**src/rtl/sr_latch_ctrl_if.sv**
```systemverilog
// sr_latch_ctrl_if: requester handshakes plus latch drive and feedback pins for sr_latch_ctrl
//   req_a/req_b  : level requests, held until the matching grant
//   op_a/op_b    : 1 = set latch, 0 = reset latch, sampled on the grant edge
//   gnt_a/gnt_b  : one-cycle registered grants
//   sbar/rbar    : active-low set/reset drives to the NAND latch
//   q_fb         : synchronized latch Q feedback
//   q_exp        : expected latch state
//   busy         : controller not idle
//   err/err_clr  : sticky feedback mismatch flag and its clear
//   master modport is the controller, slave modport is the environment
interface sr_latch_ctrl_if;
    logic req_a, req_b, op_a, op_b, gnt_a, gnt_b;
    logic sbar, rbar, q_fb, q_exp, busy, err, err_clr;
    modport master (
        input  req_a, req_b, op_a, op_b, q_fb, err_clr,
        output gnt_a, gnt_b, sbar, rbar, q_exp, busy, err
    );
    modport slave (
        output req_a, req_b, op_a, op_b, q_fb, err_clr,
        input  gnt_a, gnt_b, sbar, rbar, q_exp, busy, err
    );
endinterface

```
**src/rtl/sr_latch_ctrl.sv**
```systemverilog
// sr_latch_ctrl: round-robin set/reset controller for a cross-coupled NAND SR latch
//   i_clk   : rising-edge clock
//   i_rst_n : asynchronous active-low reset
//   bus     : sr_latch_ctrl_if.master (requests, grants, latch drives, feedback, status)
//   PULSE_W : cycles the active drive is held low (1..15)
//   GUARD_W : cycles both drives are high after a pulse before checking (1..15)
module sr_latch_ctrl #(
    parameter int PULSE_W = 2,
    parameter int GUARD_W = 1
) (
    input  logic            i_clk,
    input  logic            i_rst_n,
    sr_latch_ctrl_if.master bus
);
    typedef enum logic [2:0] {BOOT, PULSE, GUARD, CHECK, IDLE} state_t;
    localparam logic [3:0] PULSE_LD = 4'(PULSE_W - 1);
    localparam logic [3:0] GUARD_LD = 4'(GUARD_W - 1);
    state_t     r_state, w_state_nxt;
    logic [3:0] r_cnt, w_cnt_nxt;
    logic       r_ptr, w_ptr_nxt;
    logic       r_op, w_op_nxt;
    logic       r_gnt_a, r_gnt_b;
    logic       r_sbar, r_rbar, w_sbar_nxt, w_rbar_nxt;
    logic       r_q_exp, w_q_exp_nxt;
    logic       r_err, w_err_nxt;
    logic       r_busy;
    logic       w_arb, w_pick_a, w_pick_b, w_mis;
    always_comb begin
        w_arb       = r_state == IDLE || r_state == CHECK;
        // r_ptr = 0 favours A on a tie, 1 favours B
        w_pick_a    = w_arb && bus.req_a && (!bus.req_b || !r_ptr);
        w_pick_b    = w_arb && bus.req_b && (!bus.req_a || r_ptr);
        w_mis       = r_state == CHECK && bus.q_fb != r_q_exp;
        w_state_nxt = r_state;
        w_cnt_nxt   = r_cnt;
        w_ptr_nxt   = r_ptr;
        w_op_nxt    = r_op;
        w_q_exp_nxt = r_q_exp;
        // a fresh mismatch outranks a clear on the same edge
        w_err_nxt   = w_mis || (r_err && !bus.err_clr);
        case (r_state)
            BOOT: begin
                w_state_nxt = PULSE;
                w_op_nxt    = 1'b0;
                w_cnt_nxt   = PULSE_LD;
            end
            PULSE: begin
                w_state_nxt = r_cnt == 4'd0 ? GUARD : PULSE;
                w_cnt_nxt   = r_cnt == 4'd0 ? GUARD_LD : r_cnt - 4'd1;
                w_q_exp_nxt = r_cnt == 4'd0 ? r_op : r_q_exp;
            end
            GUARD: begin
                w_state_nxt = r_cnt == 4'd0 ? CHECK : GUARD;
                w_cnt_nxt   = r_cnt - 4'd1;
            end
            CHECK, IDLE: w_state_nxt = IDLE;
            default: w_state_nxt = BOOT;
        endcase
        if (w_pick_a || w_pick_b) begin
            w_state_nxt = PULSE;
            w_cnt_nxt   = PULSE_LD;
            w_op_nxt    = w_pick_a ? bus.op_a : bus.op_b;
            w_ptr_nxt   = w_pick_a;
        end
        // drives derive from the next state alone, so both can never be low together
        w_sbar_nxt = !(w_state_nxt == PULSE && w_op_nxt);
        w_rbar_nxt = !(w_state_nxt == PULSE && !w_op_nxt);
    end
    always_ff @(posedge i_clk or negedge i_rst_n) begin
        if (!i_rst_n) begin
            r_state <= BOOT;
            r_cnt   <= 4'd0;
            r_ptr   <= 1'b0;
            r_op    <= 1'b0;
            r_gnt_a <= 1'b0;
            r_gnt_b <= 1'b0;
            r_sbar  <= 1'b1;
            r_rbar  <= 1'b1;
            r_q_exp <= 1'b0;
            r_err   <= 1'b0;
            r_busy  <= 1'b1;
        end else begin
            r_state <= w_state_nxt;
            r_cnt   <= w_cnt_nxt;
            r_ptr   <= w_ptr_nxt;
            r_op    <= w_op_nxt;
            r_gnt_a <= w_pick_a;
            r_gnt_b <= w_pick_b;
            r_sbar  <= w_sbar_nxt;
            r_rbar  <= w_rbar_nxt;
            r_q_exp <= w_q_exp_nxt;
            r_err   <= w_err_nxt;
            r_busy  <= w_state_nxt != IDLE;
        end
    end
    assign bus.gnt_a = r_gnt_a;
    assign bus.gnt_b = r_gnt_b;
    assign bus.sbar  = r_sbar;
    assign bus.rbar  = r_rbar;
    assign bus.q_exp = r_q_exp;
    assign bus.busy  = r_busy;
    assign bus.err   = r_err;
endmodule
```
**src/flat_wrapper.sv**
```systemverilog
// flat-port wrapper written by rule: the top's interface ports become plain ports
module sr_latch_ctrl_flat 
#(
    parameter int PULSE_W = 2,
    parameter int GUARD_W = 1
)
  (i_clk, i_rst_n, bus_req_a, bus_req_b, bus_op_a, bus_op_b, bus_q_fb, bus_err_clr, bus_gnt_a, bus_gnt_b, bus_sbar, bus_rbar, bus_q_exp, bus_busy, bus_err);
  sr_latch_ctrl_if bus_i ();
  input  logic i_clk;
  input  logic i_rst_n;
  input wire logic [$bits(bus_i.req_a)-1:0] bus_req_a;
  input wire logic [$bits(bus_i.req_b)-1:0] bus_req_b;
  input wire logic [$bits(bus_i.op_a)-1:0] bus_op_a;
  input wire logic [$bits(bus_i.op_b)-1:0] bus_op_b;
  input wire logic [$bits(bus_i.q_fb)-1:0] bus_q_fb;
  input wire logic [$bits(bus_i.err_clr)-1:0] bus_err_clr;
  output wire logic [$bits(bus_i.gnt_a)-1:0] bus_gnt_a;
  output wire logic [$bits(bus_i.gnt_b)-1:0] bus_gnt_b;
  output wire logic [$bits(bus_i.sbar)-1:0] bus_sbar;
  output wire logic [$bits(bus_i.rbar)-1:0] bus_rbar;
  output wire logic [$bits(bus_i.q_exp)-1:0] bus_q_exp;
  output wire logic [$bits(bus_i.busy)-1:0] bus_busy;
  output wire logic [$bits(bus_i.err)-1:0] bus_err;
  assign bus_i.req_a = bus_req_a;
  assign bus_i.req_b = bus_req_b;
  assign bus_i.op_a = bus_op_a;
  assign bus_i.op_b = bus_op_b;
  assign bus_i.q_fb = bus_q_fb;
  assign bus_i.err_clr = bus_err_clr;
  assign bus_gnt_a = bus_i.gnt_a;
  assign bus_gnt_b = bus_i.gnt_b;
  assign bus_sbar = bus_i.sbar;
  assign bus_rbar = bus_i.rbar;
  assign bus_q_exp = bus_i.q_exp;
  assign bus_busy = bus_i.busy;
  assign bus_err = bus_i.err;
  sr_latch_ctrl #(.PULSE_W(PULSE_W), .GUARD_W(GUARD_W)) u_core (.i_clk(i_clk), .i_rst_n(i_rst_n), .bus(bus_i));
endmodule
```
**config.mk**
```make
export PLATFORM = ihp-sg13g2
export DESIGN_NAME = sr_latch_ctrl_flat
export DESIGN_NICKNAME = d
export VERILOG_FILES = /design/src/rtl/sr_latch_ctrl_if.sv /design/src/rtl/sr_latch_ctrl.sv /design/src/flat_wrapper.sv
export SDC_FILE = /design/constraint.sdc
export NUM_CORES = 1
export LEC_CHECK = 0
export BUFFER_PORTS_ARGS = -buffer_cell sg13g2_buf_2
export CAP_MARGIN = 25
export CORE_AREA = 20 20 83 86
export CTS_BUF_LIST = sg13g2_buf_4
export DETAILED_ROUTE_END_ITERATION = 8
export DIE_AREA = 0 0 103 106
export GPL_TIMING_DRIVEN = 0
export PLACE_DENSITY = 0.63
export SYNTH_ARGS = -nofsm -noshare
export SYNTH_HDL_FRONTEND = slang
export SYNTH_SLANG_ARGS = --single-unit
export TNS_END_PERCENT = 50
```
**constraint.sdc**
```tcl
create_clock -name i_clk -period 1 [get_ports i_clk]
set_clock_uncertainty 0.1 [all_clocks]
set_input_delay 0.15 -clock i_clk [delete_from_list [all_inputs] [get_ports i_clk]]
set_output_delay 0.15 -clock i_clk [all_outputs]
set_load 0.01 [all_outputs]
```
==> run_summary.xml, run 1 <==
<?xml version="1.0" encoding="UTF-8"?>
<metrics>
  <group name="global_route">
    <metric name="first_pass_grt_wire_length" unit="mm">4.38</metric>
    <metric name="grt-ovfl-total" unit="">0</metric>
    <metric name="gr-usage-all-layers" unit="">0.0382</metric>
    <metric name="grt_pass1_vias" unit="">742</metric>
    <metric name="grt_antenna_before_repair" unit="">0</metric>
    <metric name="pin_count_of_the_biggest_net_entering_global_routing" unit="">9</metric>
  </group>
  <group name="setup_path">
    <metric name="critPathLaunchType" unit="">flip-flop</metric>
    <metric name="path_max_fanout" unit="">5</metric>
    <metric name="r2r_start" unit="">u_core.r_cnt[0]</metric>
    <metric name="reg2reg_end" unit="">u_core.bus.rbar</metric>
    <metric name="rr_worst_depth" unit="">6</metric>
    <metric name="cpPeakStageDelay" unit="ns">0.22</metric>
    <metric name="worst_path_max_delay_cell" unit="">or4_1</metric>
    <metric name="critical_path_required" unit="ns">0.96</metric>
    <metric name="path_buf_inv" unit="">1</metric>
    <metric name="crit_path_end_kind" unit="">flip-flop</metric>
    <metric name="worst-setup-path-type" unit="">flip-flop to flip-flop</metric>
    <metric name="cp.arrival" unit="ns">1.01</metric>
    <metric name="reg2reg_slack" unit="ns">-0.04</metric>
    <metric name="crit_path_cell_trace" unit="">or4_1, buf_8, and2_2, nor2_2, o21ai_1, nor2b_1</metric>
    <metric name="critical_path.top_delay_family" unit="">simple AND/OR/NAND/NOR gates</metric>
  </group>
  <group name="finish">
    <metric name="multiInputGateArea" unit="µm²">737</metric>
    <metric name="drive_above_1_share" unit="">0.333</metric>
    <metric name="count_of_filler_cells_inserted_in_the_layout" unit="">201</metric>
    <metric name="stdcell_count" unit="">135</metric>
    <metric name="final_core_util" unit="">0.536</metric>
    <metric name="layout-area-overhead-vs-synth" unit="%">28.2</metric>
    <metric name="finalNetCount" unit="">145</metric>
    <metric name="layout.area.seq" unit="µm²">793</metric>
    <metric name="finish.instance_area" unit="µm²">2020</metric>
    <metric name="diodes_inserted" unit="">0</metric>
  </group>
  <group name="pwr">
    <metric name="cellInternalPower" unit="mW">1.96</metric>
    <metric name="power.total" unit="mW">2.72</metric>
    <metric name="share_seq_of_total_power" unit="">0.467</metric>
    <metric name="combinationalPowerShare" unit="">0.412</metric>
    <metric name="p_sw" unit="µW">752</metric>
    <metric name="share_clk_of_total_power" unit="">0.121</metric>
    <metric name="ir_drop" unit="mV">11.2</metric>
    <metric name="cellPowerDensity" unit="nW/µm²">1340</metric>
    <metric name="power.share.switching" unit="">0.277</metric>
    <metric name="leakagePower" unit="nW">125</metric>
  </group>
  <group name="logic_synthesis">
    <metric name="synthXorXnorAreaFrac" unit="">0.00921</metric>
    <metric name="yosys-top-cells-count" unit="">dfrbpq_1, nor2_1, nand2_1, nand2b_1, o21ai_1</metric>
    <metric name="netlist_cell_types" unit="">27</metric>
    <metric name="total_of_warnings_raised_by_yosys" unit="">1</metric>
    <metric name="synth.cell_area" unit="µm²">1580</metric>
    <metric name="synth-main-ff-cell" unit="">dfrbpq_1</metric>
    <metric name="post_synth_and_or_nand_nor_area_fraction" unit="">0.289</metric>
    <metric name="synthMuxAreaShare" unit="">0.0230</metric>
    <metric name="synth_sequential_area_ratio" unit="">0.497</metric>
    <metric name="synth_cells" unit="">98</metric>
    <metric name="synth_compound_area_frac" unit="">0.122</metric>
    <metric name="main_combinational_cell_family_by_area_after_synthesis" unit="">simple AND/OR/NAND/NOR gates</metric>
    <metric name="synth-seq-cells" unit="">16</metric>
    <metric name="synth_area_per_cell" unit="µm²">16.1</metric>
    <metric name="post-synth-top-count-cell" unit="">dfrbpq_1</metric>
    <metric name="yosys.area.top_type_share" unit="">0.497</metric>
    <metric name="ys_top_cells_by_area" unit="">dfrbpq_1, nor2_1, nand2b_1</metric>
    <metric name="yosys.area.top_type" unit="">dfrbpq_1</metric>
    <metric name="synthesis.nets" unit="">106</metric>
  </group>
  <group name="placed_design">
    <metric name="dp_cells" unit="">117</metric>
    <metric name="place_hpwl" unit="mm">2.04</metric>
    <metric name="pre_cts_setup_slack" unit="ns">-0.162</metric>
    <metric name="gp_congestion" unit="">0.463</metric>
    <metric name="buffer_ports.inserted" unit="">14</metric>
    <metric name="post_dp_cell_area" unit="µm²">1740</metric>
  </group>
  <group name="route">
    <metric name="num_vias" unit="">812</metric>
    <metric name="drt_wl_total" unit="mm">3.03</metric>
    <metric name="antenna_violating_nets_post_route" unit="">0</metric>
    <metric name="detail_route.iter0.violations" unit="">75</metric>
    <metric name="routed_wirelength_normalized_by_instance_count" unit="µm">22.5</metric>
    <metric name="detailedRoute.firstPassIterationCount" unit="">4</metric>
    <metric name="drc_violations" unit="">0</metric>
    <metric name="viasPerCell" unit="">6.01</metric>
  </group>
  <group name="floorplanning">
    <metric name="die-height" unit="µm">106</metric>
    <metric name="fp.dieArea" unit="µm²">10900</metric>
    <metric name="floorplan.tapcells" unit="">0</metric>
    <metric name="io_pins" unit="">15</metric>
    <metric name="initial_utilization" unit="">0.418</metric>
    <metric name="die-width" unit="µm">103</metric>
    <metric name="area_of_the_core_region" unit="µm²">3770</metric>
    <metric name="rows" unit="">16</metric>
  </group>
  <group name="status">
    <metric name="failed_checks" unit="">negative setup slack</metric>
    <metric name="outcome" unit="">finished with violations</metric>
  </group>
  <group name="clocking">
    <metric name="clkSlewWorstSetupHoldPaths" unit="ns">0.04</metric>
    <metric name="cts-htree-levels" unit="">2</metric>
    <metric name="ctsLongestPathBuffers" unit="">2</metric>
    <metric name="tritoncts" unit="">built</metric>
    <metric name="insertion_delay" unit="ns">0.18</metric>
    <metric name="clock_tree.root_cell" unit="">buf_4</metric>
    <metric name="cts_sinks" unit="">16</metric>
    <metric name="numCtsBuffers" unit="">5</metric>
  </group>
  <group name="timing">
    <metric name="final.setup.tns" unit="ns">-0.135</metric>
    <metric name="fin_crit" unit="ns">1.04</metric>
    <metric name="setup_viol" unit="">6</metric>
    <metric name="finalHoldViolations" unit="">0</metric>
    <metric name="tightest_slew" unit="ns">0.238</metric>
    <metric name="grt_setup_unrepaired" unit="">yes</metric>
    <metric name="max_freq" unit="MHz">959</metric>
    <metric name="holdWs" unit="ns">0.0461</metric>
    <metric name="maxSlewHeadroom" unit="">0.905</metric>
    <metric name="final-max-slew-violation-count" unit="">0</metric>
    <metric name="timing.final.ws_setup" unit="ns">-0.0425</metric>
    <metric name="min_period_over_period" unit="">1.04</metric>
    <metric name="fanout_violations" unit="">0</metric>
  </group>
  <group name="flow_run">
    <metric name="max_cap_violations" unit="">0</metric>
  </group>
  <group name="worst_hold_path">
    <metric name="min-delay-path-class" unit="">primary input to asynchronous set/reset pin</metric>
  </group>
</metrics>
power by group through the flow:
stage,combinational (mW),sequential [mW],clock [mW]
5_1_grt,1.21,1.29,0.366
4_1_cts,0.937,1.26,0.342
2_1_floorplan,0.621,1.25,0
3_3_place_gp,0.798,1.26,0
6_report,1.12,1.27,0.329
3_5_place_dp,0.827,1.27,0
layout make-up:
type,instances,share of cell area
Timing Repair Buffer,32,0.152
Buffer,4,0.0395
Clock buffer,5,0.0359
Inverter,6,0.0162
Multi-Input combinational cell,72,0.364
Sequential cell,16,0.392
placed cells by master (no fill, tap or decap), types with 3 or more instances in the layout:
cell type / Yosys / routed
inv_1: 6 / 6
nand2_1: 7 / 6
nor2b_1: 4 / 4
nor2_1: 10 / 9
buf_2: 1 / 17
a22oi_1: 3 / 3
nor2_2: 2 / 3
and2_1: 4 / 4
buf_4: 2 / 6
dfrbpq_2: 0 / 5
a21oi_2: 1 / 3
nand2b_1: 7 / 6
o21ai_1: 7 / 7
a21oi_1: 6 / 4
dfrbpq_1: 16 / 11
buf_8: 1 / 3
buf_1: 0 / 14
nand3_1: 5 / 5
worst reg2reg max path: cells and delay by family (launching register included):
family / cells / stage delay (ns)
compound gates: 1 / 0.08
flops: 1 / 0.19
buf+inv: 1 / 0.09
simple gates: 4 / 0.47
timing repair:
item	CTS	global route
resized for setup	12	9
endpoints found under the setup margin	10	11
hold buffers	0	0
setup buffers	5	8
pin swaps	7	8
flip-flops by register name, indices dropped and copies added (netlist names):
name and count:
u_core.r_cnt 4, u_core.r_state 3, u_core.bus.busy 1, u_core.bus.err 1, u_core.bus.gnt_a 1, u_core.bus.gnt_b 1
u_core.bus.q_exp 1, u_core.bus.rbar 1, u_core.bus.sbar 1, u_core.r_op 1, u_core.r_ptr 1
worst max path at each step:
stage / start / end / cells past startpoint
3_3_place_gp: u_core.r_cnt[0] / u_core.bus.rbar / 6
3_5_place_dp: u_core.r_state[1] / u_core.r_cnt[2] / 6
2_1_floorplan: u_core.r_cnt[0] / u_core.bus.rbar / 6
5_1_grt: u_core.r_state[0] / u_core.r_cnt[1] / 5
6_report: u_core.r_cnt[0] / u_core.bus.rbar / 6
4_1_cts: u_core.r_cnt[0] / u_core.bus.rbar / 6
per-layer routing:
metal	wire length, µm	GRT usage
Metal3	1220	0.0537
Metal5	0	0
Metal4	139	0
Metal2	1670	0.108
logic make-up (layout without fill, tap and decap cells):
logic type	after synthesis	in the layout
and+or+nand+nor	50	50
DFF	16	16
xor gates and xnor gates	1	1
muxes	2	2
buffers and inverters	10	47
AOI/OAI and AO/OA	19	19
No activity file was read; power rests on OpenSTA's default activity.
==> inputs of run 2 (changes only) <==
Settings changed: CELL_PAD_IN_SITES_DETAIL_PLACEMENT set to 0, CELL_PAD_IN_SITES_GLOBAL_PLACEMENT set to 2, CORE_AREA 20 20 83 86 to unset, CORE_MARGIN set to 20, CORE_UTILIZATION set to 34, DIE_AREA 0 0 103 106 to unset, PLACE_DENSITY 0.63 to 0.78.
==> run 2 against run 1 <==
The run still ends with negative setup slack unresolved. Register-to-register slack about the same. Combinational power fell by 15%. Clock power about the same. Cell area fell by 5.7%. Count of clock-buffer cells in the layout did not move. Hold slack got worse by 0.0063 ns. Sequential power about the same. Critical endpoint unchanged. Largest power group unchanged.
==> run_summary.xml, run 2 (synthesis results as in run 1) <==
<?xml version="1.0" encoding="UTF-8"?>
<metrics>
  <group name="pwr">
    <metric name="cellInternalPower" unit="mW">1.85</metric>
    <metric name="ir_drop" unit="mV">8.51</metric>
    <metric name="combinationalPowerShare" unit="">0.374</metric>
    <metric name="share_seq_of_total_power" unit="">0.497</metric>
    <metric name="power.total" unit="mW">2.53</metric>
    <metric name="p_sw" unit="µW">684</metric>
    <metric name="leakagePower" unit="nW">160</metric>
    <metric name="share_clk_of_total_power" unit="">0.129</metric>
    <metric name="power.share.switching" unit="">0.270</metric>
    <metric name="cellPowerDensity" unit="nW/µm²">1330</metric>
  </group>
  <group name="clocking">
    <metric name="ctsLongestPathBuffers" unit="">2</metric>
    <metric name="cts-htree-levels" unit="">2</metric>
    <metric name="cts_sinks" unit="">16</metric>
    <metric name="clkSlewWorstSetupHoldPaths" unit="ns">0.04</metric>
    <metric name="tritoncts" unit="">built</metric>
    <metric name="numCtsBuffers" unit="">5</metric>
    <metric name="insertion_delay" unit="ns">0.18</metric>
    <metric name="clock_tree.root_cell" unit="">buf_4</metric>
  </group>
  <group name="timing">
    <metric name="min_period_over_period" unit="">1.04</metric>
    <metric name="tightest_slew" unit="ns">0.239</metric>
    <metric name="setup_viol" unit="">6</metric>
    <metric name="finalHoldViolations" unit="">0</metric>
    <metric name="timing.final.ws_setup" unit="ns">-0.0358</metric>
    <metric name="fin_crit" unit="ns">1.04</metric>
    <metric name="final-max-slew-violation-count" unit="">0</metric>
    <metric name="final.setup.tns" unit="ns">-0.112</metric>
    <metric name="max_freq" unit="MHz">965</metric>
    <metric name="maxSlewHeadroom" unit="">0.905</metric>
    <metric name="fanout_violations" unit="">0</metric>
    <metric name="grt_setup_unrepaired" unit="">yes</metric>
  </group>
  <group name="floorplanning">
    <metric name="area_of_the_core_region" unit="µm²">4350</metric>
    <metric name="die-width" unit="µm">108</metric>
    <metric name="floorplan.tapcells" unit="">0</metric>
    <metric name="io_pins" unit="">15</metric>
    <metric name="die-height" unit="µm">108</metric>
    <metric name="fp.dieArea" unit="µm²">11700</metric>
    <metric name="initial_utilization" unit="">0.363</metric>
    <metric name="rows" unit="">17</metric>
  </group>
  <group name="global_route">
    <metric name="grt-ovfl-total" unit="">0</metric>
    <metric name="pin_count_of_the_biggest_net_entering_global_routing" unit="">9</metric>
    <metric name="grt_pass1_vias" unit="">763</metric>
    <metric name="metal3_global_route_usage" unit="">0.0594</metric>
    <metric name="grtUsagemetal2" unit="">0.0930</metric>
    <metric name="gr-usage-all-layers" unit="">0.0370</metric>
    <metric name="grt.busiest_layer" unit="">Metal2</metric>
    <metric name="first_pass_grt_wire_length" unit="mm">4.67</metric>
    <metric name="grt_util_metal4" unit="">0</metric>
    <metric name="grt_antenna_before_repair" unit="">0</metric>
  </group>
  <group name="route">
    <metric name="drc_violations" unit="">0</metric>
    <metric name="antenna_violating_nets_post_route" unit="">0</metric>
    <metric name="detailedRoute.firstPassIterationCount" unit="">2</metric>
    <metric name="routed_wirelength_normalized_by_instance_count" unit="µm">22.9</metric>
    <metric name="drt_wl_total" unit="mm">2.89</metric>
    <metric name="num_vias" unit="">744</metric>
    <metric name="viasPerCell" unit="">5.90</metric>
    <metric name="detail_route.iter0.violations" unit="">42</metric>
  </group>
  <group name="setup_path">
    <metric name="critPathLaunchType" unit="">flip-flop</metric>
    <metric name="path_max_fanout" unit="">6</metric>
    <metric name="cpPeakStageDelay" unit="ns">0.22</metric>
    <metric name="rr_worst_depth" unit="">6</metric>
    <metric name="critical_path.top_delay_family" unit="">simple AND/OR/NAND/NOR gates</metric>
    <metric name="reg2reg_end" unit="">u_core.bus.rbar</metric>
    <metric name="critical_path_required" unit="ns">0.96</metric>
    <metric name="path_buf_inv" unit="">1</metric>
    <metric name="cp.arrival" unit="ns">1.00</metric>
    <metric name="crit_path_cell_trace" unit="">or4_1, buf_8, and2_2, nor2_2, o21ai_1, nor2b_1</metric>
    <metric name="r2r_start" unit="">u_core.r_cnt[0]</metric>
    <metric name="reg2reg_slack" unit="ns">-0.04</metric>
    <metric name="crit_path_end_kind" unit="">flip-flop</metric>
    <metric name="worst-setup-path-type" unit="">flip-flop to flip-flop</metric>
    <metric name="worst_path_max_delay_cell" unit="">or4_1</metric>
  </group>
  <group name="finish">
    <metric name="finalNetCount" unit="">136</metric>
    <metric name="reg_top3" unit="">u_core.r_cnt: 4 flops, u_core.r_state: 3 flops</metric>
    <metric name="largest_register_ff_count" unit="">4</metric>
    <metric name="top_register" unit="">u_core.r_cnt</metric>
    <metric name="diodes_inserted" unit="">0</metric>
    <metric name="layout.cells.most_common_list" unit="">buf_2, dfrbpq_1, nor2_1</metric>
    <metric name="final_core_util" unit="">0.438</metric>
    <metric name="drive_above_1_share" unit="">0.341</metric>
    <metric name="final_common_cell" unit="">buf_2</metric>
    <metric name="layout-area-overhead-vs-synth" unit="%">20.8</metric>
    <metric name="count_of_filler_cells_inserted_in_the_layout" unit="">280</metric>
  </group>
  <group name="placed_design">
    <metric name="gp_congestion" unit="">0.504</metric>
    <metric name="buffer_ports.inserted" unit="">14</metric>
    <metric name="place_hpwl" unit="mm">2.16</metric>
  </group>
  <group name="status">
    <metric name="outcome" unit="">finished with violations</metric>
    <metric name="failed_checks" unit="">negative setup slack</metric>
  </group>
  <group name="worst_hold_path">
    <metric name="min-delay-path-class" unit="">primary input to asynchronous set/reset pin</metric>
  </group>
  <group name="flow_run">
    <metric name="max_cap_violations" unit="">0</metric>
  </group>
</metrics>
==> run 2: per-layer routing <==
metal	vias to the layer above	routed length, µm
Metal5	-	0
Metal1	402	-
Metal3	8	1310
Metal4	0	34
Metal2	334	1540
==> run 2: layout make-up <==
type / count / area, µm² / share of cell area
Inverter: 6 / 32.7 / 0.0171
Multi-Input combinational cell: 72 / 726 / 0.381
Buffer: 4 / 70.8 / 0.0371
Sequential cell: 16 / 793 / 0.416
Timing Repair Buffer: 23 / 210 / 0.110
Clock buffer: 5 / 72.6 / 0.0381
==> run 2: timing repair <==
item                                    4_1_cts  5_1_grt
setup buffers                                 3        1
endpoints found under the setup margin        9       11
hold buffers                                  0        0
gates cloned                                  0        0
resized for setup                            10        7
pin swaps                                     6        5
==> run 2: worst reg2reg max path: cells and delay by family, from the launching register on <==
family	cells	stage delay, ns
AO/OA/AOI/OAI	1	0.09
buffers and inverters	1	0.09
flip-flops	1	0.19
AND/OR/NAND/NOR	4	0.45
==> run 2: stage by stage <==
stage	worst slack, ns	instance area (µm²)	hold slack, ns	instances
6_report	-0.0358	1910	0.0398	126
5_1_grt	-0.0680	1910	0.0206	126
4_1_cts	-0.0360	1870	0.0332	125
3_5_place_dp	-0.193	1740	0.185	117
3_3_place_gp	-0.0811	1700	0.183	112
2_1_floorplan	0.0269	1580	0.144	98
==> run 2: worst max path at each step <==
stage	startpoint	to	slack, ns	cells past startpoint
finish	u_core.r_cnt[0]	u_core.bus.rbar	-0.04	6
global route	u_core.r_state[0]	u_core.r_cnt[3]	-0.07	6
CTS	u_core.r_cnt[1]	u_core.bus.rbar	-0.04	6
detailed placement	u_core.r_state[1]	u_core.r_cnt[3]	-0.19	6
global placement	bus_req_a	u_core.r_cnt[3]	-0.08	6
floorplan	u_core.r_cnt[0]	u_core.bus.rbar	0.03	6
==> run 2: power groups by stage <==
stage / Clock [mW] / Combinational, mW / Sequential [mW]
after CTS: 0.339 / 0.911 / 1.26
after floorplan: 0 / 0.621 / 1.25
after detailed placement: 0 / 0.829 / 1.27
after global placement: 0 / 0.807 / 1.26
after global routing: 0.371 / 1.05 / 1.28
final: 0.328 / 0.948 / 1.26
